==> config.mk <==
export PLATFORM = asap7
export DESIGN_NAME = nco_phase_acc
export DESIGN_NICKNAME = d
export VERILOG_FILES = /design/src/rtl/nco_phase_acc.sv
export SDC_FILE = /design/constraint.sdc
export NUM_CORES = 1
export LEC_CHECK = 0
export ABC_AREA = 1
export BUFFER_PORTS_ARGS = -buffer_cell BUFx3_ASAP7_75t_R
export CORE_UTILIZATION = 41
export CORNER = TC
export CTS_CLUSTER_DIAMETER = 20
export DETAILED_ROUTE_END_ITERATION = 7
export SLEW_MARGIN = 20
export SYNTH_ARGS = -nofsm -noshare
export SYNTH_HDL_FRONTEND = slang
export SYNTH_SLANG_ARGS = --single-unit
==> constraint.sdc <==
# times in ps, capacitances in fF
create_clock -name clk -period 450 [get_ports clk]
set_clock_uncertainty 15 [all_clocks]
set_input_delay 112.5 -clock clk [delete_from_list [all_inputs] [get_ports clk]]
set_output_delay 112.5 -clock clk [all_outputs]
set_load 2 [all_outputs]
==> src/rtl/nco_phase_acc.sv <==
// 24-bit NCO phase accumulator: tuning-word changes land on carry-out so the
// phase stays continuous, with optional LFSR dither ahead of 12-bit truncation.
module nco_phase_acc #(
  parameter int DITHER_EN = 1
) (
  input  logic        clk,
  input  logic        rst_n,
  input  logic        en,
  input  logic [19:0] ftw_in,
  input  logic        ftw_ld,
  input  logic        ftw_upd,
  input  logic        phase_clr,
  output logic [11:0] phase_out,
  output logic        phase_vld,
  output logic        wrap,
  output logic        sweep_start
);

  localparam logic [15:0] LFSR_SEED = 16'hACE1;

  // Fibonacci step for x^16+x^14+x^13+x^11+1, shifting toward the MSB.
  function automatic logic [15:0] lfsr_step(input logic [15:0] s);
    return {s[14:0], s[15] ^ s[13] ^ s[12] ^ s[10]};
  endfunction

  logic [23:0] acc_q, acc_d;
  logic [19:0] ftw_act_q, ftw_act_d;
  logic [19:0] ftw_pend_q, ftw_pend_d;
  logic        pend_q, pend_d;
  logic [15:0] lfsr_q, lfsr_d;
  logic        ftw_upd_q;
  logic [11:0] phase_out_q, phase_out_d;
  logic        phase_vld_q;
  logic        wrap_q, wrap_d;
  logic        sweep_start_q;

  logic [24:0] sum_s;
  logic [23:0] dith_s;
  logic        add_s, carry_s, xfer_s;

  // Next-state: clear beats enable, and a pending word moves to active on carry-out or when idle.
  always_comb begin
    add_s       = en & ~phase_clr;
    sum_s       = {1'b0, acc_q} + {5'd0, ftw_act_q};
    carry_s     = add_s & sum_s[24];
    xfer_s      = pend_q & (carry_s | (ftw_act_q == 20'd0));
    dith_s      = acc_q + {12'd0, lfsr_q[11:0]};
    acc_d       = acc_q;
    ftw_act_d   = ftw_act_q;
    ftw_pend_d  = ftw_pend_q;
    pend_d      = pend_q;
    lfsr_d      = lfsr_q;
    phase_out_d = acc_q[23:12];
    wrap_d      = carry_s;

    if (phase_clr) begin
      acc_d = 24'd0;
    end else if (en) begin
      acc_d = sum_s[23:0];
    end else begin
      acc_d = acc_q;
    end

    if (xfer_s) begin
      ftw_act_d = ftw_pend_q;
    end else begin
      ftw_act_d = ftw_act_q;
    end

    if (ftw_ld) begin
      ftw_pend_d = ftw_in;
      pend_d     = 1'b1;
    end else if (xfer_s) begin
      pend_d     = 1'b0;
    end else begin
      pend_d     = pend_q;
    end

    if (en) begin
      lfsr_d = lfsr_step(lfsr_q);
    end else begin
      lfsr_d = lfsr_q;
    end

    if (DITHER_EN != 32'sd0) begin
      phase_out_d = dith_s[23:12];
    end else begin
      phase_out_d = acc_q[23:12];
    end
  end

  // State and output registers; reset discards any pending word.
  always_ff @(posedge clk or negedge rst_n) begin
    if (!rst_n) begin
      acc_q         <= 24'd0;
      ftw_act_q     <= 20'd0;
      ftw_pend_q    <= 20'd0;
      pend_q        <= 1'b0;
      lfsr_q        <= LFSR_SEED;
      ftw_upd_q     <= 1'b0;
      phase_out_q   <= 12'd0;
      phase_vld_q   <= 1'b0;
      wrap_q        <= 1'b0;
      sweep_start_q <= 1'b0;
    end else begin
      acc_q         <= acc_d;
      ftw_act_q     <= ftw_act_d;
      ftw_pend_q    <= ftw_pend_d;
      pend_q        <= pend_d;
      lfsr_q        <= lfsr_d;
      ftw_upd_q     <= ftw_upd;
      phase_out_q   <= phase_out_d;
      phase_vld_q   <= en;
      wrap_q        <= wrap_d;
      sweep_start_q <= ftw_upd & ~ftw_upd_q;
    end
  end

  assign phase_out   = phase_out_q;
  assign phase_vld   = phase_vld_q;
  assign wrap        = wrap_q;
  assign sweep_start = sweep_start_q;

endmodule

==> flow_summary.yaml, run 1 <==
run_status:
  outcome: "finished, final reports clean"
critical_path:
  crit_slowest_cell: "DFFASRHQNx1"
  end_kind: "flip-flop"
  cp_slowest_stage_delay_ps: 82
  startpoint_type: "flip-flop"
  r2r_end: "ftw_act_q[19]"
  required_ps: 483
  reg2reg_depth: 13
  worstPathArrival_ps: 462
  critical_path.cell_chain: "NOR2x1 -> INVx1 -> FAx1 -> AND3x4 -> OAI21x1 -> NOR2x1 -> OAI21x1 -> INVx2 -> NOR2x1 -> OAI21x1 -> BUFx3 -> NAND3x1 -> NAND2x1"
  timing.critical_path.buf_inv: 3
  reg2reg_slack_ps: 21
  path_class: "flip-flop to flip-flop"
  cp_max_fo: 10
  critPathTopFamily: "simple AND/OR/NAND/NOR gates"
  worstReg2RegStart: "ftw_act_q[0]"
floorplan:
  die_h_um: 17.39
  die_area_um2: 302.6
  chipWidth_um: 17.39
  io_pins: 41
  row_count: 56
  core_area_um2: 231.9
  start_util_pct: 41.90
clock_network:
  ctsResizeCount: 0
  cts_setup_buffers: 0
  htreeDepth: 3
  cts_tree: "done"
  clk_latency_ps: 69
  clkTransAtPathRegs_ps: 33
  cts-buffers-inserted: 9
  clock_sinks: 97
  cts_hold_buf: 0
  cts-root-buf: "BUFx4"
  clockBufferDepth: 2
place:
  place_hpwl_um: 1303
  dpl_cell_area_um2: 107.0
  gp_congestion: 0.5704
  port_buffers: 40
global_routing:
  track_usage_pct: 7.006
  grt-ovfl-total: 0
  grt_pass1_wl_um: 2743
  grt_pass1_vias: 5610
  grt_max_degree: 52
synth:
  synthTopCellsByArea: "DFFASRHQNx1, NOR2x1, OAI21x1, NAND2x1, INVx1"
  synth_area_um2: 97.16
  yosysTopAreaCellShare_pct: 37.85
  synth_area_per_cell_um2: 0.1349
  synth_top_cell_by_area: "DFFASRHQNx1"
  ys_types: 36
  syn_inst: 720
  yosysSeqAreaShare_pct: 37.85
  ys_seq_elements: 97
  yosys_warnings: 1
detailed_routing:
  drc: 0
  wire_per_inst_um: 1.686
  via_per_inst: 6.142
  dr.max_layer_used: "M5"
  wl_m4_um: 84
  wl_m3_um: 776
  drt_pass1_iterations: 3
  vias: 5970
  routed_wl_um: 1639
  wl_m2_um: 748
  antenna_left: 0
  drt_iter0_drc: 91
power:
  p_leak_nw: 73.43
  power_density_nw_per_um2: 5315
  ir_drop_mv: 1.810
timing:
  tns_ps: 0
  layout_min_cycle_time_ps: 428.8
  setup_viol: 0
  hold_viol_final: 0
  slew_headroom_pct: 37.27
  final_max_slew_viol_count: 0
  grt_setup_unrepaired: "no"
  timing.fmax_ghz: 2.332
  fin_crit_sh_pct: 95.28
  hold_ws_ps: 23.08
  tightest_slew_ps: 200.7
layout:
  num_antenna_cells: 0
  area_growth_pct: 12.67
  post-route-util_pct: 47.21
  num-fill-cells: 1260
  nets: 882
  design_area_um2: 109.5
  drive_gt1_share_pct: 20.12
job:
  maxCapViolCount: 0
hold_path:
  hold-path-endpoint: "ftw_upd_q"
  hp-class: "input port to flip-flop"
  min_path_cells: 1
  hp-start: "ftw_upd"
cell families after synthesis:
| kind of cell | after synthesis | share of synthesized area [%] |
|---|---|---|
| AO/OA/AOI/OAI | 169 | 18.94 |
| AND/OR/NAND/NOR | 240 | 25.78 |
| other | 1 | 0.04502 |
| XOR/XNOR | 47 | 7.878 |
| buffers and inverters | 161 | 8.764 |
| adder cells (fa/ha/maj) | 5 | 0.7503 |
| flip-flops | 97 | 37.85 |
through the flow:
stage | cells | total power [mW] | setup WS (ps)
floorplan | 816 | 0.4040 | 62.22
global placement | 956 | 0.4340 | 25.84
detailed placement | 956 | 0.4348 | 21.58
CTS | 972 | 0.5874 | 17.68
global route | 972 | 0.6075 | 0.1943
finish | 972 | 0.5819 | 21.22
routing by layer:
metal,track usage [%],vias to the layer above
M1,-,2401
M2,17.87,3350
M3,13.30,194
M4,1.414,25
M5,1.799,0
M6,0,0
M7,0,-
placed cells by master, fill, tap and decap left out, types with 3 or more instances in the layout:
cell type and count:
AND2x2 21, AND3x1 6, AND4x1 8, AO21x1 54, AO22x1 8, AO32x1 3
AOI21x1 28, BUFx3 56, BUFx4 9, DFFASRHQNx1 97, INVx1 125, INVx2 7
MAJx2 4, NAND2x1 70, NAND2x2 10, NAND3x1 12, NAND3x2 10, NOR2x1 94
OA21x2 6, OAI21x1 62, OAI22x1 6, TIEHIx1 97, XNOR2x1 6, XNOR2x2 6
XOR2x2 33
worst register-to-register path, stage delays in order (launching register included):
cell and delay (ps):
DFFASRHQNx1 82, NOR2x1 23, INVx1 15, FAx1 31, AND3x4 36, OAI21x1 16, NOR2x1 22, OAI21x1 19
INVx2 16, NOR2x1 17, OAI21x1 23, BUFx3 56, NAND3x1 20, NAND2x1 19
cells in the mapped netlist, drive strengths merged:
master	n
OA21	6
AND5	1
AO32	3
TIEHI	1
AND3	7
NOR3	2
XOR2	35
INV	132
AO21	54
XNOR2	12
OR4	2
NAND3	22
MAJ	4
OAI21	62
FA	1
OAI22	6
DFFASRHQN	97
OR3	1
AOI22	2
AO22	8
BUF	29
AND4	8
NAND2	80
NOR2	96
AOI21	28
AND2	21
worst max-delay path by stage:
stage                            start             to  cells after the start
after floorplan           ftw_act_q[0]  ftw_act_q[10]                     13
after global placement    ftw_act_q[0]  ftw_act_q[19]                     13
after detailed placement  ftw_act_q[0]  ftw_act_q[19]                     13
after global routing      ftw_act_q[0]  ftw_act_q[19]                     13
after CTS                 ftw_act_q[0]  ftw_act_q[19]                     13
final                     ftw_act_q[0]  ftw_act_q[19]                     13
power breakdown:
group          internal (mW)  switching [mW]  total, mW
combinational         0.0795           0.102      0.181
clock                 0.0555          0.0987      0.154
sequential             0.214          0.0318      0.246
total                  0.349           0.232      0.582
sequential cells by signal, summed over array words and instances, names as in the netlist:
name,flops
phase_vld,1
wrap,1
acc_q,24
lfsr_q,16
phase_out,12
ftw_pend_q,20
ftw_upd_q,1
sweep_start,1
ftw_act_q,20
pend_q,1
area by class of cell:
cell class                 instances  area, µm²  share of cell area, %
tie                               97      4.243                  3.876
timing repair buffer              57      5.045                  4.608
clock inverter                     6      1.312                  1.199
tap                              112      3.266                  2.983
multi-input combinational        461      51.83                  47.35
clock buffer                      10      1.123                  1.026
sequential                        97      36.77                  33.59
inverter                         132      5.876                  5.368
Note: power is estimated with default switching activity, not from simulation.
==> inputs of run 2 (changes only) <==
Settings changed: PLACE_DENSITY from default to 0.7.
==> run 2 against run 1 <==
  * Critical path depth stayed put
  * Fmax grew 1.7%
  * Via count fell by 0.55%
  * Total power decreased by 1.2%
  * Clock-buffer cell count rose by 1
  * Utilization fell by 0.36 points
  * Wire length down 4.2%
  * Worst setup slack gained 7.0 ps
  * Flip-flop and latch count unchanged
  * Highest routed layer unchanged
  * Sequential share of layout area up 0.26 points
==> flow_summary.yaml, run 2 (synthesis results as in run 1) <==
run_status:
  outcome: "finished, final reports clean"
place:
  place_hpwl_um: 1255
  dp.cells: 953
  port_buffers: 40
  gp_congestion: 0.5791
  dpl_cell_area_um2: 106.9
timing:
  timing.fmax_ghz: 2.371
  fin_crit_sh_pct: 93.72
  hold_viol_final: 0
  tightest_slew_ps: 196.7
  setup_viol: 0
  layout_min_cycle_time_ps: 421.7
  slew_headroom_pct: 38.53
  tns_ps: 0
  grt_setup_unrepaired: "no"
  final_max_slew_viol_count: 0
job:
  maxCapViolCount: 0
hold_path:
  hp-class: "input port to flip-flop"
  hold-path-endpoint: "ftw_upd_q"
  min_path_cells: 1
  hp-start: "ftw_upd"
critical_path:
  critical_path.cell_chain: "NOR2x1 -> INVx1 -> FAx1 -> AND3x4 -> OAI21x1 -> NOR2x1 -> OAI21x1 -> INVx2 -> NOR2x1 -> OAI21x1 -> BUFx6f -> NAND3x1 -> NAND2x1"
  reg2reg_slack_ps: 28
  worstPathArrival_ps: 455
  startpoint_type: "flip-flop"
  reg2reg_depth: 13
  required_ps: 484
  critPathTopFamily: "simple AND/OR/NAND/NOR gates"
  end_kind: "flip-flop"
  worstReg2RegStart: "ftw_act_q[0]"
  crit_path_start: "ftw_act_q[0]"
  cp_max_fo: 20
  timing.critical_path.buf_inv: 3
  path_class: "flip-flop to flip-flop"
  cp_slowest_stage_delay_ps: 80
  r2r_end: "ftw_act_q[5]"
  crit_slowest_cell: "DFFASRHQNx1"
floorplan:
  die_h_um: 17.39
  start_util_pct: 41.90
  die_area_um2: 302.6
  io_pins: 41
  row_count: 56
  chipWidth_um: 17.39
  core_area_um2: 231.9
global_routing:
  track_usage_pct: 6.706
  grt-ovfl-total: 0
  grt_pass1_wl_um: 2661
  grt_pass1_vias: 5645
  grt_max_degree: 53
detailed_routing:
  wl_m2_um: 675
  vias: 5937
  drt_pass1_iterations: 3
  drc: 0
  antenna_left: 0
  wl_m3_um: 762
  via_per_inst: 6.127
  drt_iter0_drc: 91
  wire_per_inst_um: 1.620
  wl_m4_um: 100
  routed_wl_um: 1570
layout:
  area_growth_pct: 11.81
  layout_commonest_cell: "INVx1"
  design_area_um2: 108.6
  mostFrequentLayoutCells: "INVx1, DFFASRHQNx1, TIEHIx1, NOR2x1, NAND2x1"
  largest_reg_flops: 24
  regMostFlops: "acc_q"
  num_antenna_cells: 0
  post-route-util_pct: 46.85
  drive_gt1_share_pct: 19.84
  final_cells: 969
  largestRegisters: "acc_q (24), ftw_act_q (20), ftw_pend_q (20)"
  nets: 879
clock_network:
  htreeDepth: 3
  cts_setup_buffers: 0
  ctsResizeCount: 0
  clkTransAtPathRegs_ps: 31
  cts-root-buf: "BUFx4"
  clockBufferDepth: 2
  cts-buffers-inserted: 9
  clock_sinks: 97
  cts_hold_buf: 0
  cts_tree: "done"
  clk_latency_ps: 68
power:
  ir_drop_mv: 1.780
  power_density_nw_per_um2: 5291
  pwr-share-clk_pct: 25.7
  comb_power_share_pct: 31.4
  power_frac_seq_pct: 42.9
  p_sw_uw: 222.0
  switching_share_pct: 38.62
  internal_power_uw: 352.7
  p_leak_nw: 73.24
## run 2: cell types whose count changed in the layout (fill, tap and decap cells not counted), sizes merged
cell	previous run	this run
BUF	67	65
INV	135	137
CKINVDC	3	0
## run 2: per-stage QoR
stage / setup WS, ps / hold WS, ps / total power [mW]
after floorplan: 62.22 / 44.11 / 0.4040
after global placement: 36.41 / 44.69 / 0.4321
after detailed placement: 27.85 / 44.76 / 0.4337
after CTS: 29.74 / 22.71 / 0.5790
after global routing: 4.753 / 18.51 / 0.5979
final: 28.26 / 24.83 / 0.5748
## run 2: routing by layer
layer | global-route usage, % | share of wire (%)
M7 | 0 | 0
M6 | 0 | 0
M5 | 1.597 | 2.0
M4 | 1.531 | 6.4
M3 | 13.03 | 49
M2 | 16.72 | 43
## run 2: final cells by class
type | count | area, µm²
clock buffer | 11 | 1.298
clock inverter | 5 | 0.4520
fill | 1230 | 123.2
inverter | 132 | 5.876
multi-input combinational | 461 | 51.83
sequential | 97 | 36.77
tap | 112 | 3.266
tie | 97 | 4.243
timing repair buffer | 54 | 4.899
## run 2: worst reg2reg max path, stage by stage (launching register included)
cell and delay, ps:
DFFASRHQNx1 80, NOR2x1 23, INVx1 16, FAx1 30
AND3x4 36, OAI21x1 17, NOR2x1 21, OAI21x1 19
INVx2 16, NOR2x1 17, OAI21x1 23, BUFx6f 48
NAND3x1 23, NAND2x1 20
## run 2: worst max-delay path by stage
stage,slack (ps),to,cells past startpoint
after global placement,36,ftw_act_q[5],13
after CTS,30,ftw_act_q[19],13
final,28,ftw_act_q[5],13
after floorplan,62,ftw_act_q[10],13
after detailed placement,28,ftw_act_q[5],13
after global routing,5,ftw_act_q[19],13
## run 2: power groups by stage
stage	Combinational (mW)	Sequential, mW	Clock, mW
after global placement	0.180	0.252	0
after floorplan	0.160	0.244	0
final	0.181	0.246	0.148
after global routing	0.191	0.249	0.158
after detailed placement	0.181	0.253	0
after CTS	0.182	0.247	0.151
==> inputs of run 3 (changes only) <==
--- a/config.mk
+++ b/config.mk
@@ -13,4 +13,5 @@
 export DETAILED_ROUTE_END_ITERATION = 7
 export PLACE_DENSITY = 0.7
+export REMOVE_ABC_BUFFERS = 1
 export SLEW_MARGIN = 20
 export SYNTH_ARGS = -nofsm -noshare
==> constraint.sdc (replaced) <==
# times in ps, capacitances in fF
create_clock -name clk -period 450 [get_ports clk]
set_clock_uncertainty 15 [all_clocks]
set_input_delay 22.5 -clock clk [delete_from_list [all_inputs] [get_ports clk]]
set_output_delay 22.5 -clock clk [all_outputs]
set_load 2 [all_outputs]
==> run 3 against run 2 <==
  * Critical endpoint unchanged
  * Clock power barely moved
  * Highest routed layer unchanged
  * Sequential power is essentially flat
  * Flip-flop and latch count unchanged
  * Total power up 2.8%
  * Cell area is 5.7% higher
  * Wire length grew 7.4%
  * Fmax is 0.89% lower
  * Cell count rose by 8.8%
==> flow_summary.yaml, run 3 (synthesis results as in run 1) <==
run_status:
  outcome: "finished, final reports clean"
global_routing:
  grt-ovfl-total: 0
  grt_max_degree: 42
  grt_pass1_wl_um: 2800
  track_usage_pct: 7.127
  grt_pass1_vias: 5944
place:
  dpl_cell_area_um2: 106.9
  gp_congestion: 0.5637
  place_hpwl_um: 1267
  place_ws_ps: 27.73
  port_buffers: 40
  dp.cells: 954
clock_network:
  clock_sinks: 97
  clockBufferDepth: 2
  cts_hold_buf: 74
  ctsResizeCount: 0
  clk_latency_ps: 67
  htreeDepth: 3
  clkTransAtPathRegs_ps: 29
  cts-root-buf: "BUFx4"
  cts-buffers-inserted: 9
  cts_tree: "done"
  cts_setup_buffers: 0
critical_path:
  worstPathArrival_ps: 458
  startpoint_type: "flip-flop"
  path_class: "flip-flop to flip-flop"
  cp_max_fo: 20
  end_kind: "flip-flop"
  required_ps: 483
timing:
  tightest_slew_ps: 201.4
  hold_ws_ps: 2.717
  fin_crit_sh_pct: 94.56
  setup_slack_ps: 24.47
  setup_viol: 0
  hold_viol_final: 0
  slew_headroom_pct: 37.08
  timing.fmax_ghz: 2.350
  grt_setup_unrepaired: "no"
  layout_min_cycle_time_ps: 425.5
  final_max_slew_viol_count: 0
  tns_ps: 0
power:
  comb_power_share_pct: 33.2
  ir_drop_mv: 1.688
  p_sw_uw: 227.2
  internal_power_uw: 363.5
  power.total_uw: 590.8
  pwr-share-clk_pct: 25.1
  switching_share_pct: 38.46
  power_frac_seq_pct: 41.7
  power_density_nw_per_um2: 5147
  p_leak_nw: 79.07
detailed_routing:
  wl_m3_um: 856
  wl_m2_um: 696
  wire_per_inst_um: 1.600
  wl_m4_um: 91
  via_per_inst: 6.028
  routed_wl_um: 1686
  drt_iter0_drc: 135
  vias: 6353
  drt_pass1_iterations: 3
  antenna_left: 0
  drc: 0
layout:
  largest_reg_flops: 24
  final_cells: 1054
  post-route-util_pct: 49.50
  mostFrequentLayoutCells: "INVx1, DFFASRHQNx1, TIEHIx1, NOR2x1, BUFx2"
  area_growth_pct: 18.14
  drive_gt1_share_pct: 27.07
  largestRegisters: "acc_q (24), ftw_act_q (20), ftw_pend_q (20)"
  layout_commonest_cell: "INVx1"
  nets: 964
  design_area_um2: 114.8
  regMostFlops: "acc_q"
  num_antenna_cells: 0
floorplan:
  core_area_um2: 231.9
  io_pins: 41
  chipWidth_um: 17.39
  start_util_pct: 41.90
  die_h_um: 17.39
  die_area_um2: 302.6
  row_count: 56
job:
  maxCapViolCount: 0
hold_path:
  hp-class: "input port to flip-flop"
[run 3: cell types whose count changed in the layout (fill, tap and decap cells not counted)]
| cell | change |
|---|---|
| INVx6 | -1 |
| BUFx2 | +84 |
| BUFx3 | +1 |
| INVx4 | +3 |
| BUFx6f | +1 |
| BUFx10 | -1 |
| INVx3 | -2 |
[run 3: worst max-delay path, stage by stage (launching register included)]
cell	delay [ps]
DFFASRHQNx1	80
NOR2x1	23
INVx1	16
FAx1	30
AND3x4	36
OAI21x1	17
NOR2x1	22
OAI21x1	18
INVx2	15
NOR2x1	16
OAI21x1	22
BUFx6f	45
NAND3x1	18
NAND2x1	20
[run 3: final cells by class]
class | instances | area [µm²]
tie cells | 97 | 4.243
fillers | 1237 | 117.1
inverters | 132 | 5.876
multi-input cells | 461 | 51.83
well taps | 112 | 3.266
flip-flops and latches | 97 | 36.77
clock buffers | 11 | 1.298
clock inverters | 5 | 0.4520
repair buffers | 139 | 11.05
[run 3: worst paths after layout]
kind / startpoint / endpoint / slack, ps / depth (start not counted)
min reg2reg: ftw_upd_q / sweep_start / 44 / 1
max: ftw_act_q[0] / ftw_act_q[5] / 24 / 13
max in group asynchronous: rst_n / acc_q[8] / 342 / 5
min: en / lfsr_q[13] / 3 / 5
min in group asynchronous: rst_n / ftw_act_q[17] / 3 / 5
max reg2reg: ftw_act_q[0] / ftw_act_q[5] / 24 / 13
[run 3: power by group through the flow]
stage | sequential, mW | clock [mW] | combinational, mW
6_report | 0.246 | 0.148 | 0.196
4_1_cts | 0.247 | 0.151 | 0.195
5_1_grt | 0.249 | 0.159 | 0.208
3_5_place_dp | 0.252 | 0 | 0.182
2_1_floorplan | 0.250 | 0 | 0.146
3_3_place_gp | 0.252 | 0 | 0.180
[run 3: routing by layer]
metal	part of all wire (%)	global-route usage, %	vias to the layer above
M1	-	-	2568
M2	41	16.96	3552
M3	51	14.56	199
M4	5.4	1.142	34
M5	2.4	2.081	0
M6	0	0	0
M7	0	0	-
